This design was run with modified .lib files in place of the original ASAP7 PDK's. Gate delays, capacitances and power were changed (see the excerpt below), so these are not the results of the original ASAP7. The PDK's .lef, .gds and wire RC files are unchanged.

===== config.mk =====
export PLATFORM = asap7
export DESIGN_NAME = sbit_frame_transmitter
export DESIGN_NICKNAME = d
export VERILOG_FILES = /design/src/rtl/sbit_frame_transmitter.sv
export SDC_FILE = /design/constraint.sdc
export NUM_CORES = 1
export LEC_CHECK = 0
export BUFFER_PORTS_ARGS = -buffer_cell BUFx2_ASAP7_75t_R
export CORE_UTILIZATION = 30
export CORNER = WC
export CTS_CLUSTER_DIAMETER = 50
export DETAILED_ROUTE_END_ITERATION = 7
export SYNTH_ARGS = -nofsm -noshare
export SYNTH_HDL_FRONTEND = slang
export SYNTH_SLANG_ARGS = --single-unit
export WC_NLDM_LIB_FILES = /design/modified/asap7sc7p5t_AO_RVT_SS_nldm_211120.lib /design/modified/asap7sc7p5t_INVBUF_RVT_SS_nldm_220122.lib /design/modified/asap7sc7p5t_OA_RVT_SS_nldm_211120.lib /design/modified/asap7sc7p5t_SIMPLE_RVT_SS_nldm_211120.lib /design/modified/asap7sc7p5t_SEQ_RVT_SS_nldm_220123.lib

===== constraint.sdc =====
# times in ps, capacitances in fF
create_clock -name clock -period 810 [get_ports clock]
set_clock_uncertainty 20 [all_clocks]
set_input_delay 121.5 -clock clock [delete_from_list [all_inputs] [get_ports clock]]
set_output_delay 121.5 -clock clock [all_outputs]
set_load 0.5 [all_outputs]

===== src/rtl/sbit_frame_transmitter.sv =====
// VFAT3-style S-bit frame transmitter: pattern mux, bunch-crossing delay line and
// per-lane bit-slip, producing 8-bit serializer words for 8:1 OSERDES lanes.
module sbit_frame_transmitter #(
    parameter int         MXLANES   = 8,
    parameter int         MXDELAY   = 8,
    parameter logic [6:0] PRBS_SEED = 7'h7F
) (
    input  logic                 clock,
    input  logic                 reset,
    input  logic                 enable,
    input  logic [1:0]           mode,
    input  logic [MXLANES-1:0]   lane_mask,
    input  logic [2:0]           delay,
    input  logic [2:0]           bitslip,
    input  logic [MXLANES*8-1:0] sbits_in,
    output logic [MXLANES*8-1:0] tx_words,
    output logic [7:0]           sof_word,
    output logic [15:0]          frame_cnt
);

    localparam int FW = MXLANES * 8;

    typedef logic [FW-1:0] frame_t;

    logic [15:0]        r_frame_cnt;
    logic [6:0]         r_prbs;
    logic [6:0]         w_prbs_state;
    logic [7:0]         w_prbs_byte;
    logic [6:0]         w_prbs_next;
    frame_t             w_onehot;
    frame_t             w_pat;

    frame_t             r_pat_p0;
    logic               r_vld_p0;

    frame_t             r_dly_p1 [MXDELAY];
    logic [MXDELAY-1:0] r_vld_dly_p1;
    frame_t             w_tap;
    logic               w_tap_vld;

    frame_t             w_cur;
    frame_t             w_slip;
    logic [7:0]         w_sof_cur;
    logic [7:0]         w_sof_slip;
    frame_t             r_prev_p2;
    frame_t             r_tx_p2;
    logic [7:0]         r_sof_prev_p2;
    logic [7:0]         r_sof_p2;

    // Eight PRBS7 (x^7+x^6+1) steps; returns {next state, bits in generation order}.
    function automatic logic [14:0] prbs_step8(input logic [6:0] seed);
        logic [6:0] st;
        logic [7:0] bits;
        logic       nb;
        st   = seed;
        bits = '0;
        for (int i = 0; i < 8; i++) begin
            nb      = st[6] ^ st[5];
            bits[i] = nb;
            st      = {st[5:0], nb};
        end
        return {st, bits};
    endfunction

    // Slot t of the result is stream[8+t-k] of the stream {cur, prev}.
    function automatic logic [7:0] slip8(input logic [7:0] cur, input logic [7:0] prev,
                                         input logic [2:0] k);
        logic [15:0] s;
        s = {cur, prev} >> (5'd8 - {2'b00, k});
        return s[7:0];
    endfunction

    assign {w_prbs_state, w_prbs_byte} = prbs_step8(r_prbs);
    assign w_onehot = frame_t'(1) << r_frame_cnt[5:0];

    always_comb begin
        w_pat       = '0;
        w_prbs_next = r_prbs;
        if (enable) begin
            unique case (mode)
                2'd0: w_pat = sbits_in;
                2'd1: begin
                    w_pat       = {MXLANES{w_prbs_byte}};
                    w_prbs_next = w_prbs_state;
                end
                2'd2: w_pat = w_onehot;
                default: w_pat = {MXLANES{r_frame_cnt[7:0]}};
            endcase
        end
    end

    // Stage 2 boundary: tap select on the delay line
    assign w_tap     = r_dly_p1[delay];
    assign w_tap_vld = r_vld_dly_p1[delay];

    // Stage 3 boundary: masking happens before the previous-frame register sees the word
    always_comb begin
        w_cur  = '0;
        w_slip = '0;
        for (int l = 0; l < MXLANES; l++) begin
            w_cur[l*8 +: 8]  = lane_mask[l] ? 8'h00 : w_tap[l*8 +: 8];
            w_slip[l*8 +: 8] = slip8(w_cur[l*8 +: 8], r_prev_p2[l*8 +: 8], bitslip);
        end
    end

    assign w_sof_cur  = {7'd0, w_tap_vld};
    assign w_sof_slip = slip8(w_sof_cur, r_sof_prev_p2, bitslip);

    always_ff @(posedge clock) begin
        if (reset) begin
            r_frame_cnt   <= '0;
            r_prbs        <= PRBS_SEED;
            r_pat_p0      <= '0;
            r_vld_p0      <= 1'b0;
            r_vld_dly_p1  <= '0;
            for (int i = 0; i < MXDELAY; i++) begin
                r_dly_p1[i] <= '0;
            end
            r_prev_p2     <= '0;
            r_tx_p2       <= '0;
            r_sof_prev_p2 <= '0;
            r_sof_p2      <= '0;
        end else begin
            if (enable) begin
                r_frame_cnt <= r_frame_cnt + 16'd1;
            end
            r_prbs        <= w_prbs_next;
            r_pat_p0      <= w_pat;
            r_vld_p0      <= enable;
            r_dly_p1[0]   <= r_pat_p0;
            for (int i = 1; i < MXDELAY; i++) begin
                r_dly_p1[i] <= r_dly_p1[i-1];
            end
            r_vld_dly_p1  <= {r_vld_dly_p1[MXDELAY-2:0], r_vld_p0};
            r_prev_p2     <= w_cur;
            r_tx_p2       <= w_slip;
            r_sof_prev_p2 <= w_sof_cur;
            r_sof_p2      <= w_sof_slip;
        end
    end

    assign tx_words  = r_tx_p2;
    assign sof_word  = r_sof_p2;
    assign frame_cnt = r_frame_cnt;

endmodule


===== asap7_excerpts/config.mk =====
# Excerpt of asap7/config.mk
# A value set with ?= is a default, which the design's own settings replace.
export DONT_USE_CELLS          = *x1p*_ASAP7* *xp*_ASAP7*
export DONT_USE_CELLS          += SDF* ICG*
export MIN_ROUTING_LAYER       ?= M2
export MIN_CLK_ROUTING_LAYER   ?= M4
export MAX_ROUTING_LAYER       ?= M7

===== asap7_excerpts/tech.lef =====
# Excerpt of asap7/lef/asap7_tech_1x_201209.lef
LAYER M1
  TYPE ROUTING ;
  DIRECTION VERTICAL ;
  PITCH 0.036 ;
  WIDTH 0.018 ;
END M1
LAYER M2
  TYPE ROUTING ;
  DIRECTION HORIZONTAL ;
  WIDTH 0.018 ;
  PITCH 0.045 0.036 ;
END M2
LAYER M3
  TYPE ROUTING ;
  DIRECTION VERTICAL ;
  PITCH 0.036 ;
  WIDTH 0.018 ;
END M3
LAYER M4
  TYPE ROUTING ;
  DIRECTION HORIZONTAL ;
  PITCH 0.048 ;
  WIDTH 0.024 ;
END M4
LAYER M5
  TYPE ROUTING ;
  DIRECTION VERTICAL ;
  PITCH 0.048 ;
  WIDTH 0.024 ;
END M5
LAYER M6
  TYPE ROUTING ;
  DIRECTION HORIZONTAL ;
  PITCH 0.064 ;
  WIDTH 0.032 ;
END M6
LAYER M7
  TYPE ROUTING ;
  DIRECTION VERTICAL ;
  PITCH 0.064 ;
  WIDTH 0.032 ;
  TYPE ROUTING ;
  DIRECTION VERTICAL ;
END M7
# Excerpt of asap7/lef/asap7sc7p5t_28_R_1x_220121a.lef
SITE asap7sc7p5t
  CLASS CORE ;
  SIZE 0.054 BY 0.270 ;
END asap7sc7p5t

===== asap7_excerpts/setRC.tcl =====
# Excerpt of asap7/setRC.tcl
# Resistance in kohm and capacitance in fF, per um of wire. Final timing uses extracted values instead.
set_layer_rc -layer M2 -resistance 4.62311E-02 -capacitance 1.84542E-01
set_layer_rc -layer M3 -resistance 3.63251E-02 -capacitance 1.53955E-01
set_layer_rc -layer M4 -resistance 2.03083E-02 -capacitance 1.89434E-01
set_layer_rc -layer M5 -resistance 1.93005E-02 -capacitance 1.71593E-01
set_layer_rc -layer M6 -resistance 1.18619E-02 -capacitance 1.76146E-01
set_layer_rc -layer M7 -resistance 1.25311E-02 -capacitance 1.47030E-01
set_wire_rc -signal -resistance 3.23151E-02 -capacitance 1.73323E-01
set_wire_rc -clock -resistance 5.13971E-02 -capacitance 1.44549E-01

===== asap7_excerpts/modified/cells.lib =====
/* modified .lib (not the original values) */
/* Excerpt of the modified library that the flow read. It holds, for a selection of cell families,
   the type with the most instances after synthesis of the first run. It also covers part of the
   worst setup path after synthesis of the first run. Delay tables are given for some arcs of that
   path, cut to the rows and columns near its slews and loads. Where several tables fit an arc's
   edges, the slowest sets its delay; tables that set no delay on this path are left out. Further
   tables are examples, with their first few index points only. Units and nominal conditions, the
   same in each file, are given once. Other cells, attributes and tables are omitted. */
/* /design/modified/asap7sc7p5t_AO_RVT_SS_nldm_211120.lib (modified) */
library (asap7sc7p5t_AO_RVT_SS_nldm_211120) {
  delay_model : table_lookup;
  capacitive_load_unit (1,ff);
  leakage_power_unit : "1pW";
  time_unit : "1ps";
  voltage_unit : "1V";
  input_threshold_pct_fall : 50;
  input_threshold_pct_rise : 50;
  nom_voltage : 0.63;
  output_threshold_pct_fall : 50;
  output_threshold_pct_rise : 50;
  slew_lower_threshold_pct_fall : 10;
  slew_lower_threshold_pct_rise : 10;
  slew_upper_threshold_pct_fall : 90;
  slew_upper_threshold_pct_rise : 90;
  lu_table_template (delay_template_7x7_x1) {
    variable_1 : input_net_transition;
    variable_2 : total_output_net_capacitance;
  }
  cell (AO21x1_ASAP7_75t_R) {
    area : 0.08748;
    leakage_power () {
      value : 1372.19;
    }
    pin (Y) {
      direction : output;
      function : "(A1 * A2) + (B)";
      timing () {
        related_pin : "A1";
        timing_sense : positive_unate;
        timing_type : combinational;
        cell_rise (delay_template_7x7_x1) {
          index_1 ("5, 10");
          index_2 ("0.72, 1.44");
          values ( \
            "29.4365, 35.7004", \
            "30.9428, 37.2104" \
          );
        }
      }
    }
    pin (A1) {
      direction : input;
      capacitance : 0.504216;
    }
    pin (A2) {
      direction : input;
      capacitance : 0.517687;
    }
    pin (B) {
      direction : input;
      capacitance : 0.518558;
    }
  }
}
/* /design/modified/asap7sc7p5t_INVBUF_RVT_SS_nldm_220122.lib (modified) */
library (asap7sc7p5t_INVBUF_RVT_SS_nldm_211120) {
  lu_table_template (delay_template_7x7_x1) {
    variable_1 : input_net_transition;
    variable_2 : total_output_net_capacitance;
  }
  cell (BUFx2_ASAP7_75t_R) {
    area : 0.0729;
    leakage_power () {
      value : 1282.41;
    }
    pin (Y) {
      direction : output;
      function : "A";
    }
    pin (A) {
      direction : input;
      capacitance : 0.51663;
    }
  }
  cell (BUFx4f_ASAP7_75t_R) {
    area : 0.11664;
    pin (Y) {
      direction : output;
      function : "A";
      timing () {
        related_pin : "A";
        timing_sense : positive_unate;
        timing_type : combinational;
        cell_fall (delay_template_7x7_x1) {
          index_1 ("10, 20, 40, 80");
          index_2 ("2.88, 5.76, 11.52, 23.04");
          values ( \
            "34.23, 39.834, 49.4453, 67.2057", \
            "38.6976, 44.2932, 53.9038, 71.6862", \
            "47.2302, 52.884, 62.4876, 80.0697", \
            "60.1282, 66.1389, 76.0662, 94.0007" \
          );
        }
      }
    }
    pin (A) {
      direction : input;
      capacitance : 0.967584;
    }
  }
  cell (INVx1_ASAP7_75t_R) {
    area : 0.04374;
    leakage_power () {
      value : 487.939;
    }
    pin (Y) {
      direction : output;
      function : "!A";
      timing () {
        related_pin : "A";
        timing_sense : negative_unate;
        timing_type : combinational;
        cell_rise (delay_template_7x7_x1) {
          index_1 ("5, 10");
          index_2 ("0.72, 1.44, 2.88");
          values ( \
            "13.8111, 20.3264, 33.1914", \
            "16.2706, 22.8309, 35.7106" \
          );
        }
      }
    }
    pin (A) {
      direction : input;
      capacitance : 0.688732;
    }
  }
}
/* /design/modified/asap7sc7p5t_OA_RVT_SS_nldm_211120.lib (modified) */
library (asap7sc7p5t_OA_RVT_SS_nldm_211120) {
  lu_table_template (delay_template_7x7_x1) {
    variable_1 : input_net_transition;
    variable_2 : total_output_net_capacitance;
  }
  cell (OA21x2_ASAP7_75t_R) {
    area : 0.10206;
    leakage_power () {
      value : 2320.98;
    }
    pin (Y) {
      direction : output;
      function : "(A1 * B) + (A2 * B)";
      timing () {
        related_pin : "A1";
        timing_sense : positive_unate;
        timing_type : combinational;
        cell_rise (delay_template_7x7_x1) {
          index_1 ("5, 10");
          index_2 ("1.44, 2.88");
          values ( \
            "29.5934, 35.2795", \
            "31.0938, 36.7878" \
          );
        }
      }
    }
    pin (A1) {
      direction : input;
      capacitance : 0.610476;
    }
    pin (A2) {
      direction : input;
      capacitance : 0.64608;
    }
    pin (B) {
      direction : input;
      capacitance : 0.632614;
    }
  }
}
/* /design/modified/asap7sc7p5t_SIMPLE_RVT_SS_nldm_211120.lib (modified) */
library (asap7sc7p5t_SIMPLE_RVT_SS_nldm_211120) {
  lu_table_template (delay_template_7x7_x1) {
    variable_1 : input_net_transition;
    variable_2 : total_output_net_capacitance;
  }
  power_lut_template (power_template_7x7_x1) {
    variable_1 : input_transition_time;
    variable_2 : total_output_net_capacitance;
  }
  cell (AND2x2_ASAP7_75t_R) {
    area : 0.08748;
    leakage_power () {
      value : 2281.04;
    }
    pin (Y) {
      direction : output;
      function : "(A * B)";
      timing () {
        related_pin : "A";
        timing_sense : positive_unate;
        timing_type : combinational;
        cell_rise (delay_template_7x7_x1) {
          index_1 ("5, 10, 20");
          index_2 ("1.44, 2.88");
          values ( \
            "35.6978, 42.8556", \
            "37.4967, 44.651", \
            "40.8014, 47.9334" \
          );
        }
      }
      internal_power () {
        related_pin : "B";
        rise_power (power_template_7x7_x1) {
          index_1 ("5, 10, 20");
          index_2 ("1.44, 2.88");
          values ( \
            "0.0902512, 0.0941837", \
            "0.0891475, 0.0928194", \
            "0.0868393, 0.0902402" \
          );
        }
      }
    }
    pin (A) {
      direction : input;
      capacitance : 0.465396;
    }
    pin (B) {
      direction : input;
      capacitance : 0.510004;
    }
  }
  cell (NAND2x1_ASAP7_75t_R) {
    area : 0.08748;
    leakage_power () {
      value : 1091.29;
    }
    pin (Y) {
      direction : output;
      function : "(!A) + (!B)";
      timing () {
        related_pin : "A";
        timing_sense : negative_unate;
        timing_type : combinational;
        cell_rise (delay_template_7x7_x1) {
          index_1 ("5, 10, 20");
          index_2 ("0.72, 1.44");
          values ( \
            "13.1337, 17.2982", \
            "14.5763, 18.7766", \
            "17.6803, 21.8551" \
          );
        }
      }
    }
    pin (A) {
      direction : input;
      capacitance : 1.01739;
    }
    pin (B) {
      direction : input;
      capacitance : 1.01689;
    }
  }
  cell (NOR2x1_ASAP7_75t_R) {
    area : 0.08748;
    leakage_power () {
      value : 1379.58;
    }
    pin (Y) {
      direction : output;
      function : "(!A * !B)";
      internal_power () {
        related_pin : "B";
        rise_power (power_template_7x7_x1) {
          index_1 ("5, 10, 20");
          index_2 ("0.72, 1.44, 2.88");
          values ( \
            "0.0895315, 0.0908345, 0.09155", \
            "0.087131, 0.088694, 0.0900015", \
            "0.0851945, 0.086466, 0.088418" \
          );
        }
      }
    }
    pin (A) {
      direction : input;
      capacitance : 1.00602;
    }
    pin (B) {
      direction : input;
      capacitance : 1.02255;
    }
  }
  cell (NOR2x2_ASAP7_75t_R) {
    area : 0.1458;
    pin (Y) {
      direction : output;
      function : "(!A * !B)";
      timing () {
        related_pin : "B";
        timing_sense : negative_unate;
        timing_type : combinational;
        cell_rise (delay_template_7x7_x1) {
          index_1 ("20, 40");
          index_2 ("1.44, 2.88, 5.76");
          values ( \
            "22.5154, 28.9984, 41.605", \
            "28.0026, 36.5537, 50.1456" \
          );
        }
      }
    }
    pin (A) {
      direction : input;
      capacitance : 1.93684;
    }
    pin (B) {
      direction : input;
      capacitance : 2.06213;
    }
  }
  cell (OR2x2_ASAP7_75t_R) {
    area : 0.08748;
    pin (Y) {
      direction : output;
      function : "(A) + (B)";
      timing () {
        related_pin : "B";
        timing_sense : positive_unate;
        timing_type : combinational;
        cell_fall (delay_template_7x7_x1) {
          index_1 ("20, 40");
          index_2 ("1.44, 2.88");
          values ( \
            "49.6575, 56.3574", \
            "57.6463, 64.2932" \
          );
        }
      }
    }
    pin (A) {
      direction : input;
      capacitance : 0.55818;
    }
    pin (B) {
      direction : input;
      capacitance : 0.574449;
    }
  }
  cell (OR3x1_ASAP7_75t_R) {
    area : 0.08748;
    leakage_power () {
      value : 672.974;
    }
    pin (Y) {
      direction : output;
      function : "(A) + (B) + (C)";
    }
    pin (A) {
      direction : input;
      capacitance : 0.648031;
    }
    pin (B) {
      direction : input;
      capacitance : 0.602866;
    }
    pin (C) {
      direction : input;
      capacitance : 0.60348;
    }
  }
  cell (XNOR2x1_ASAP7_75t_R) {
    area : 0.17496;
    pin (Y) {
      direction : output;
      function : "(A * B) + (!A * !B)";
      timing () {
        related_pin : "B";
        timing_sense : positive_unate;
        timing_type : combinational;
        when : "A";
        cell_fall (delay_template_7x7_x1) {
          index_1 ("20, 40, 80");
          index_2 ("1.44, 2.88");
          values ( \
            "34.4216, 41.1728", \
            "40.9872, 47.7401", \
            "50.4689, 57.4075" \
          );
        }
      }
    }
    pin (A) {
      direction : input;
      capacitance : 1.74138;
    }
    pin (B) {
      direction : input;
      capacitance : 1.7524;
    }
  }
  cell (XNOR2x2_ASAP7_75t_R) {
    area : 0.16038;
    leakage_power () {
      value : 2033.58;
    }
    pin (Y) {
      direction : output;
      function : "(A * B) + (!A * !B)";
    }
    pin (A) {
      direction : input;
      capacitance : 1.12774;
    }
    pin (B) {
      direction : input;
      capacitance : 1.07349;
    }
  }
}
/* /design/modified/asap7sc7p5t_SEQ_RVT_SS_nldm_220123.lib (modified) */
library (asap7sc7p5t_SEQ_RVT_SS_nldm_220123) {
  lu_table_template (delay_template_7x7) {
    variable_1 : input_net_transition;
    variable_2 : total_output_net_capacitance;
  }
  power_lut_template (passive_power_template_7x1) {
    variable_1 : input_transition_time;
  }
  cell (DFFHQNx1_ASAP7_75t_R) {
    area : 0.2916;
    leakage_power () {
      value : 1542.64;
    }
    pin (QN) {
      direction : output;
      function : "IQN";
      timing () {
        related_pin : "CLK";
        timing_sense : non_unate;
        timing_type : rising_edge;
        cell_fall (delay_template_7x7) {
          index_1 ("5, 10, 20");
          index_2 ("0.72, 1.44");
          values ( \
            "79.9742, 89.6117", \
            "82.0772, 91.7097", \
            "86.275, 95.9075" \
          );
        }
      }
    }
    pin (CLK) {
      direction : input;
      capacitance : 0.553831;
      internal_power () {
        when : "(!D * !QN)";
        fall_power (passive_power_template_7x1) {
          index_1 ("5, 10");
          values ( \
            "0.28432, 0.282995" \
          );
        }
      }
    }
    pin (D) {
      direction : input;
      capacitance : 0.65066;
    }
    ff (IQN,IQNN) {
      clocked_on : "CLK";
      next_state : "!D";
    }
  }
}

# results with the modified .lib
* After elaboration in Yosys (flattened, before gate mapping) *
Memories as Yosys holds them, arrays and structs flattened.
Index checks and enable logic that the tools add are counted.

storage, ports and cells
  register bits = 240
  bits in writable memories = 512
  bits of input ports = 83
  output and inout port bits = 88
  logic and storage cells = 68
  memories = 1

memory list
  memory    words  width  rd ports  clocked after memory_dff  wr ports  line  RTL
  r_dly_p1  8      64     8         0                         8         36    frame_t r_dly_p1 [MXDELAY];

cells by class
  $add $sub $neg = 2
  $lt $le $gt $ge = 1
  equality and inequality tests = 2
  shifts and indexed selects = 10
  multiplexer cells = 22
  bitwise operators = 17
  reductions and logical operators = 3

operator list
  operator                                                                       count
  64-bit 2-to-1 mux                                                              8
  64-bit one-hot mux with 3 select lines                                         1
  16-bit by 5-bit right shift with 8-bit output                                  8
  8-bit 2-to-1 mux                                                               8
  1-bit by 6-bit << shifter with 64-bit output (first input constant)            1
  16-bit by 1-bit adder with 16-bit output (second input constant)               1
  9-bit by 5-bit right shift with 8-bit output                                   1
  1-bit bitwise OR                                                               8
  1-bit bitwise XOR                                                              8
  4-bit by 3-bit subtractor with 5-bit output (first input constant)             1
  3-bit by 4-bit less-than comparator with 1-bit output (second input constant)  1
  1-bit 2-to-1 mux                                                               4
  1-bit binary-select mux with 3-bit select                                      1
  2-bit by 1-bit equality test with 1-bit output (second input constant)         1
  2-bit equality test (second input constant)                                    1
  2-bit zero test                                                                1
  2-bit AND reduction                                                            1
  2-bit OR reduction                                                             1
  1-bit inverter                                                                 1

* Logic depth before layout (Yosys ltp) *
Gate-level depths: netlist of the first run.

  word-level depth = 3
  mapped depth = 12
  depth with buffers taken out = 7

* Worst setup path after synthesis of the first run *
Ideal clock, no wire load.

  path type = reg-to-reg
  start = reg r_frame_cnt[2] (netlist: frame_cnt[2])
  end = reg r_frame_cnt[15] (netlist: frame_cnt[15])
  library setup time = 34.6 ps
  arrival = 677.6 ps
  data required time = 755.4 ps
  path slack = 77.8 ps
  stages on the path, launching flop included = 9
  path buffers = 1
  period minus slack after synthesis = 732.2 ps
  path through = DFFHQNx1 BUFx4f OR2x2 OR5x1 OR5x1 OR3x1 OR3x1 XNOR2x1 NOR2x2

between the ends
  longest elaborated chain between the ends = 1

RTL lines
  what                                      line  RTL
  start: declaration                        25    logic [15:0] r_frame_cnt;
  start signal: assignment                  125   r_frame_cnt <= r_frame_cnt + 16'd1;
  16-bit by 1-bit adder with 16-bit output  125

No other way between the ends.
A chain may end at the register's enable or synchronous reset.

* Worst setup path in the final report of the first run *
  start = reg r_frame_cnt[1] (netlist: frame_cnt[1])
  end = reg r_frame_cnt[15] (netlist: frame_cnt[15])

The elaborated chain is that of the path after synthesis.

* The excerpt's cells in the synthesized netlist of the first run *
cells by type
  cell              count  area (um^2)
  DFFHQNx1          739    215.492
  NOR2x1            591    51.701
  AND2x2            297    25.982
  AO21x1            288    25.194
  BUFx2             264    19.246
  INVx1             163    7.130
  OA21x2            126    12.860
  OR3x1             86     7.523
  NAND2x1           81     7.086
  OR2x2             69     6.036
  XNOR2x2           10     1.604
  XNOR2x1           1      0.175
  NOR2x2            1      0.146
  BUFx4f            1      0.117
  other types (25)  534    67.155
  all cells         3251   447.446

* Worst setup path after synthesis of the first run, arc by arc *
Ideal clock, no wire load.

launch
  path type = reg-to-reg
  launch clock arrival = 0.0 ps

arc by arc
  cell      timing arc  edges         slew at the input (ps)  output load (fF)  cell delay (ps)
  DFFHQNx1  CLK -> QN   rise -> fall  0.0                     0.97              81.2
  BUFx4f    A -> Y      fall -> fall  39.3                    5.85              52.7
  OR2x2     B -> Y      fall -> fall  27.4                    2.55              57.8
  OR5x1     D -> Y      fall -> fall  29.7                    3.64              124.5
  OR5x1     D -> Y      fall -> fall  72.2                    3.13              128.4
  OR3x1     C -> Y      fall -> fall  66.1                    2.72              86.5
  OR3x1     C -> Y      fall -> fall  50.0                    2.27              79.7
  XNOR2x1   B -> Y      fall -> fall  44.9                    2.06              45.1
  NOR2x2    B -> Y      fall -> rise  33.1                    0.65              21.8

at the end point
  arrival = 677.6 ps
  data required time = 755.4 ps
  path slack = 77.8 ps

# results with the modified .lib
==> run summary, run 1 <==
- **outcome** complete, no violations
- **Main synth FF type** DFFHQNx1_ASAP7_75t_R
- **portion of total power attributed to sequential cells** 42.6%
- **final total negative setup slack** 0 ps
- **Final Core Density** 32.70%
- **endpoint class of the critical path** flip-flop
- **CORE AREA** 0.001478 mm^2
- **die boundary height** 40.62 um
- **share of flip-flops with an asynchronous set or reset** 0%
- **Design Power** 1.317 mW
- **Fin. Hold Viols** 0
- **Non-Filler Instances** 3745
- **fin worst setup slack** 100.0 ps
- **Congestion Overflow GR** 0
- **total length of routed wires** 10010 um
- **1st-pass router iterations** 4
- **# Max-Cap Violations** 0
- **Setup Fix Bufs, Post-CTS** 0
- **maximum clock frequency** 1409 MHz
- **clock tree root driver cell** BUFx8_ASAP7_75t_R
- **final layout net count** 3440
- **number of buffers inserted by port buffering** 170
- **Worst Path Arrival** 831 ps
- **Pint** 839.7 uW
- **share of power burned in combinational logic** 14.1%
- **cell count after synthesis** 3251
- **clock transition at the register clock pins on the worst setup and hold paths after CTS** 33 ps
- **cell-by-cell listing of the critical path** OR2x2 > OR5x1 > OR5x1 > OR3x1 > OR3x1 > XNOR2x1 > NOR2x2
- **Placed Cells** 3599
- **switching part of the total** 35.93%
- **kind of launch point of the worst setup path** flip-flop
- **remaining max-slew budget at the tightest pin** 20.15%
- **standard-cell rows** 142
- **wire length of the first global-routing pass** 14740 um
- **GR Util All Layers** 7.034%
- **number of top-level design ports** 171
- **antenna diode count** 0
- **largest fanout on the critical path** 4
- **stage delay of the slowest cell on the critical path** 130 ps
- **top metal layer carrying routed signals** M5
- **final setup violation count** 0
- **number of DRC markers after the initial detailed-route iteration** 865
- **Worst VDD drop** 0.001594 V
- **M2 WL** 4930 um
- **syn nets** 3334
- **time the final worst path needs with I/O delays and setup** 710.0 ps
- **ratio of final minimum period to clock period** 87.65%
- **switching pwr** 473.1 uW
- **CTS tree** built
- **DRC violation count after routing** 0
- **Post-Place Setup Slack** 29.21 ps
- **transition at the pin with the smallest max-transition slack** 255.5 ps
- **insertion delay of the later-clocked pin in the worst-skew pair** 188 ps
- **area growth from synthesis to layout** 8.022%
- **number of pins exceeding their max-slew limit in the final report** 0
- **maximum number of pins on one net before global-route repair** 66
- **dpl hpwl** 7146 um
- **number of unique standard cell types used by synthesis** 39
- **sequential cell area fraction in the yosys report** 48.16%
- **RSZ-0062 raised after global routing** no
- **vias in the first global route** 24320
- **clk buf depth** 3
- **required time at the endpoint of the critical path** 932 ps
- **worst setup path category** reg2reg
- **clk sinks** 739
- **M4 WL** 736 um
- **fraction of power consumed by the clock network** 43.3%
- **TritonCTS Buffers** 44
- **Final GP Congestion** 0.5509
- **average size of a mapped cell** 0.1376 um^2
- **share of post-route cells with drive strength above 1** 31.19%
- **area of the die** 0.001650 mm^2
- **cell with the largest stage delay on the worst path** OR5x1_ASAP7_75t_R
- **post-synthesis instance area** 447.4 um^2
- **DR vias** 28130
- **power density relative to cell area** 2724 mW/mm^2
- **Detail Route M3 WL** 4169 um
- **warning count from the yosys run** 1
- **depth of the CTS H-tree** 2
- **Post-CTS Resized** 0
- **number of synthesized register bits** 739
- **initial standard-cell utilization of the core** 30.27%
- **remaining antenna violation count** 0
- **static power due to leakage** 3964 nW
- **class of the tightest hold or removal check** in2reg
- **width of the die** 40.62 um
- **average vias per placed instance** 7.512
- **drt wl/cell** 2.673 um
stage by stage:
| step | instance area, um^2 | hold slack (ps) |
|---|---|---|
| floorplan | 447.4 | 71.07 |
| global placement | 460.0 | 71.74 |
| detailed placement | 460.0 | 71.57 |
| CTS | 483.3 | 9.486 |
| global route | 483.3 | 9.193 |
| finish | 483.3 | 22.17 |
cells in the mapped netlist (69+ instances only):
cell | n | area [um^2]
OR3x1_ASAP7_75t_R | 86 | 7.523
AO32x1_ASAP7_75t_R | 77 | 8.981
NAND2x1_ASAP7_75t_R | 81 | 7.086
OA21x2_ASAP7_75t_R | 126 | 12.86
OA211x2_ASAP7_75t_R | 122 | 14.23
NOR2x1_ASAP7_75t_R | 591 | 51.70
AO21x1_ASAP7_75t_R | 288 | 25.19
AO221x1_ASAP7_75t_R | 87 | 12.68
AND2x2_ASAP7_75t_R | 297 | 25.98
INVx1_ASAP7_75t_R | 163 | 7.130
BUFx2_ASAP7_75t_R | 264 | 19.25
OR2x2_ASAP7_75t_R | 69 | 6.036
DFFHQNx1_ASAP7_75t_R | 739 | 215.5
layer usage:
metal	global-route usage, %	vias up
M7	0	-
M6	0	0
M5	1.019	0
M4	1.395	124
M3	12.05	1375
M2	20.12	15470
M1	-	11160
logic make-up (layout without fill, tap and decap cells):
kind of cell	Yosys count	after routing	synth area share [%]
DFF	739	739	48.16
and+or+nand+nor	1218	1218	24.07
xor gates and xnor gates	14	14	0.5051
buffers and inverters	436	574	6.071
AOI/OAI and AO/OA	844	844	21.19
layout make-up:
class                      count  area [um^2]
clock buffer                  65        16.84
multi-input combinational   2076        204.8
clock inverter                13        1.589
inverter                     164        7.436
fill                        6500        994.9
sequential                   739        215.5
timing repair buffer         332        26.81
tap                          356        10.38
power groups by stage:
stage / sequential [mW] / combinational (mW) / clock [mW]
2_1_floorplan: 0.578 / 0.145 / 0
3_3_place_gp: 0.582 / 0.182 / 0
3_5_place_dp: 0.582 / 0.182 / 0
4_1_cts: 0.561 / 0.186 / 0.580
5_1_grt: 0.561 / 0.196 / 0.605
6_report: 0.561 / 0.186 / 0.570
timing repair:
| action | CTS | global route |
|---|---|---|
| hold buffers | 68 | 0 |
| hold endpoints to repair | 86 | 0 |
| endpoints found under the setup margin | 0 | 0 |
path summary, 6_finish.rpt:
path                        startpoint                         end  slack, ps  depth (start not counted)
max reg2reg  frame_cnt[1]$_SDFFE_PP0P_  frame_cnt[15]$_SDFFE_PP0P_        100                          7
min reg2reg    r_pat_p0[44]$_SDFF_PP0_  r_dly_p1[0][44]$_SDFF_PP0_         56                          1
max          frame_cnt[1]$_SDFFE_PP0P_  frame_cnt[15]$_SDFFE_PP0P_        100                          7
min                         bitslip[2]     tx_words[58]$_SDFF_PP0_         22                          3
placed cells by master, fill, tap and decap left out, types with 11 or more instances in the layout:
cell                  instances
NAND2x1_ASAP7_75t_R          81
BUFx3_ASAP7_75t_R            14
OA211x2_ASAP7_75t_R         122
OR3x1_ASAP7_75t_R            86
NOR2x1_ASAP7_75t_R          591
OR2x2_ASAP7_75t_R            69
BUFx16f_ASAP7_75t_R          39
AND2x2_ASAP7_75t_R          297
AOI21x1_ASAP7_75t_R          16
BUFx2_ASAP7_75t_R           282
AO221x1_ASAP7_75t_R          87
AO22x1_ASAP7_75t_R           34
AO32x1_ASAP7_75t_R           77
OAI21x1_ASAP7_75t_R          31
OAI22x1_ASAP7_75t_R          11
BUFx6f_ASAP7_75t_R           33
INVx1_ASAP7_75t_R           157
DFFHQNx1_ASAP7_75t_R        739
OA21x2_ASAP7_75t_R          126
AND3x1_ASAP7_75t_R           64
AOI211x1_ASAP7_75t_R         24
AO21x1_ASAP7_75t_R          288
sequential cells by signal (all words and copies together) (netlist names):
| signal | flops |
|---|---|
| frame_cnt | 16 |
| r_dly_p1 | 512 |
| r_pat_p0 | 64 |
| r_prbs | 7 |
| r_prev_p2 | 59 |
| r_vld_dly_p1 | 8 |
| r_vld_p0 | 1 |
| sof_word | 8 |
| tx_words | 64 |
critical path, delay by kind of cell, from the launching register on:
family                    cells  cell delay [ps]
DFF                           1              100
xor gates and xnor gates      1               46
and+or+nand+nor               6              497
(Power assumes the default switching activity.)
==> run 2: changes to the inputs <==
==> constraint.sdc (replaced) <==
# times in ps, capacitances in fF
create_clock -name clock -period 810 [get_ports clock]
set_clock_uncertainty 20 [all_clocks]
set_input_delay 0 -clock clock [delete_from_list [all_inputs] [get_ports clock]]
set_output_delay 0 -clock clock [all_outputs]
set_load 0.5 [all_outputs]
# results with the modified .lib
==> run 2 against run 1 <==
Critical path depth is the same. Fmax grew 0.88%. Worst setup slack gained 6.2 ps. Die area unchanged. Critical endpoint unchanged. Clock power about the same.
==> run summary, run 2 (synthesis results as in run 1) <==
- **outcome** complete, no violations
- **final setup violation count** 0
- **depth of the CTS H-tree** 2
- **1st-pass router iterations** 4
- **CORE AREA** 0.001478 mm^2
- **# Max-Cap Violations** 0
- **fill count** 6600
- **standard-cell rows** 142
- **initial standard-cell utilization of the core** 30.27%
- **maximum number of pins on one net before global-route repair** 66
- **number of buffers inserted by port buffering** 170
- **share of post-route cells with drive strength above 1** 35.74%
- **top metal layer carrying routed signals** M5
- **Setup Fix Bufs, Post-CTS** 0
- **endpoint class of the critical path** flip-flop
- **die boundary height** 40.62 um
- **Detail Route M3 WL** 4358 um
- **area growth from synthesis to layout** 11.75%
- **kind of launch point of the worst setup path** flip-flop
- **cell-by-cell listing of the critical path** OR2x2 > OR5x1 > OR5x1 > OR3x1 > OR3x1 > XNOR2x1 > NOR2x2
- **area of the die** 0.001650 mm^2
- **number of DRC markers after the initial detailed-route iteration** 830
- **total placed instance area** 457.7 um^2
- **M2 WL** 4978 um
- **DRC violation count after routing** 0
- **ratio of final minimum period to clock period** 86.89%
- **Fin. Hold Viols** 0
- **Final GP Congestion** 0.5517
- **remaining max-slew budget at the tightest pin** 15.92%
- **time the final worst path needs with I/O delays and setup** 703.8 ps
- **class of the tightest hold or removal check** in2reg
- **average vias per placed instance** 7.373
- **wire length of the first global-routing pass** 15290 um
- **most common library cell in the layout ignoring fill and taps** DFFHQNx1_ASAP7_75t_R
- **Worst Path Arrival** 832 ps
- **clk sinks** 739
- **TritonCTS Buffers** 43
- **Design Power** 1.328 mW
- **transition at the pin with the smallest max-transition slack** 269.1 ps
- **vias in the first global route** 25960
- **final layout net count** 3679
- **worst setup path category** reg2reg
- **DR vias** 29380
- **CTS tree** built
- **cts-stage hold buffer count** 329
- **M4 WL** 785 um
- **top library cells by usage in the layout, fill and taps aside** DFFHQNx1_ASAP7_75t_R (739), NOR2x1_ASAP7_75t_R (591), BUFx2_ASAP7_75t_R (530)
- **number of pins exceeding their max-slew limit in the final report** 0
- **power density relative to cell area** 2656 mW/mm^2
- **GR Util All Layers** 7.253%
- **static power due to leakage** 4188 nW
- **stage delay of the slowest cell on the critical path** 131 ps
- **clock tree root driver cell** BUFx8_ASAP7_75t_R
- **antenna diode count** 0
- **number of top-level design ports** 171
- **max FFs per register** 512
- **insertion delay of the later-clocked pin in the worst-skew pair** 183 ps
- **cell with the largest stage delay on the worst path** OR5x1_ASAP7_75t_R
- **width of the die** 40.62 um
- **maximum clock frequency** 1421 MHz
- **total length of routed wires** 10280 um
- **dpl hpwl** 6982 um
- **register containing the most flip-flops in the final layout** r_dly_p1
- **drt wl/cell** 2.579 um
- **Worst VDD drop** 0.001323 V
- **remaining antenna violation count** 0
- **clk buf depth** 3
- **Congestion Overflow GR** 0
- **post-layout instance area** 500.0 um^2
- **final total negative setup slack** 0 ps
- **largest fanout on the critical path** 4
- **required time at the endpoint of the critical path** 938 ps
- **clock transition at the register clock pins on the worst setup and hold paths after CTS** 34 ps
- **RSZ-0062 raised after global routing** no
run 2: area by class of cell:
type                       count  area (um^2)  share of cell area, %
tap                          356        10.38                  2.076
clock inverter                13        1.064                 0.2129
multi-input combinational   2076        204.8                  40.96
clock buffer                  65        17.10                  3.420
timing repair buffer         572        43.75                  8.751
sequential                   739        215.5                  43.10
inverter                     164        7.436                  1.487
run 2: per-layer routing:
metal | vias up | global-route usage, %
M1 | 11640 | -
M2 | 16180 | 20.30
M3 | 1427 | 12.72
M4 | 135 | 1.641
M5 | 0 | 0.9469
M6 | 0 | 0
M7 | - | 0
run 2: worst paths after layout:
check / start / endpoint / slack [ps] / depth (start not counted)
max: frame_cnt[1]$_SDFFE_PP0P_ / frame_cnt[15]$_SDFFE_PP0P_ / 106 / 7
min: lane_mask[0] / r_prev_p2[7]$_SDFF_PP0_ / 9 / 6
max reg2reg: frame_cnt[1]$_SDFFE_PP0P_ / frame_cnt[15]$_SDFFE_PP0P_ / 106 / 7
min reg2reg: r_pat_p0[9]$_SDFF_PP0_ / r_dly_p1[0][9]$_SDFF_PP0_ / 56 / 1
run 2: through the flow:
stage                     instances  worst slack (ps)  hold slack [ps]  util (%)
after floorplan                3251             77.79           -1.301         -
after global placement         3577             64.79            62.81     30.96
after detailed placement       3577             58.85            65.23     30.96
after CTS                      3984             112.0           0.1660     33.82
after global routing           3985             95.94           0.1647     33.83
final                          3985             106.2            8.720     33.83
run 2: critical path: cells and delay by family, from the launching register on:
| family | cells | cell delay, ps |
|---|---|---|
| flops | 1 | 100 |
| simple gates | 6 | 502 |
| xor+xnor | 1 | 46 |
run 2: report_power, final:
group	internal (mW)	switching [mW]	total, mW
logic	0.0700	0.123	0.196
registers	0.549	0.0105	0.560
clock network	0.230	0.341	0.571
total	0.849	0.475	1.33
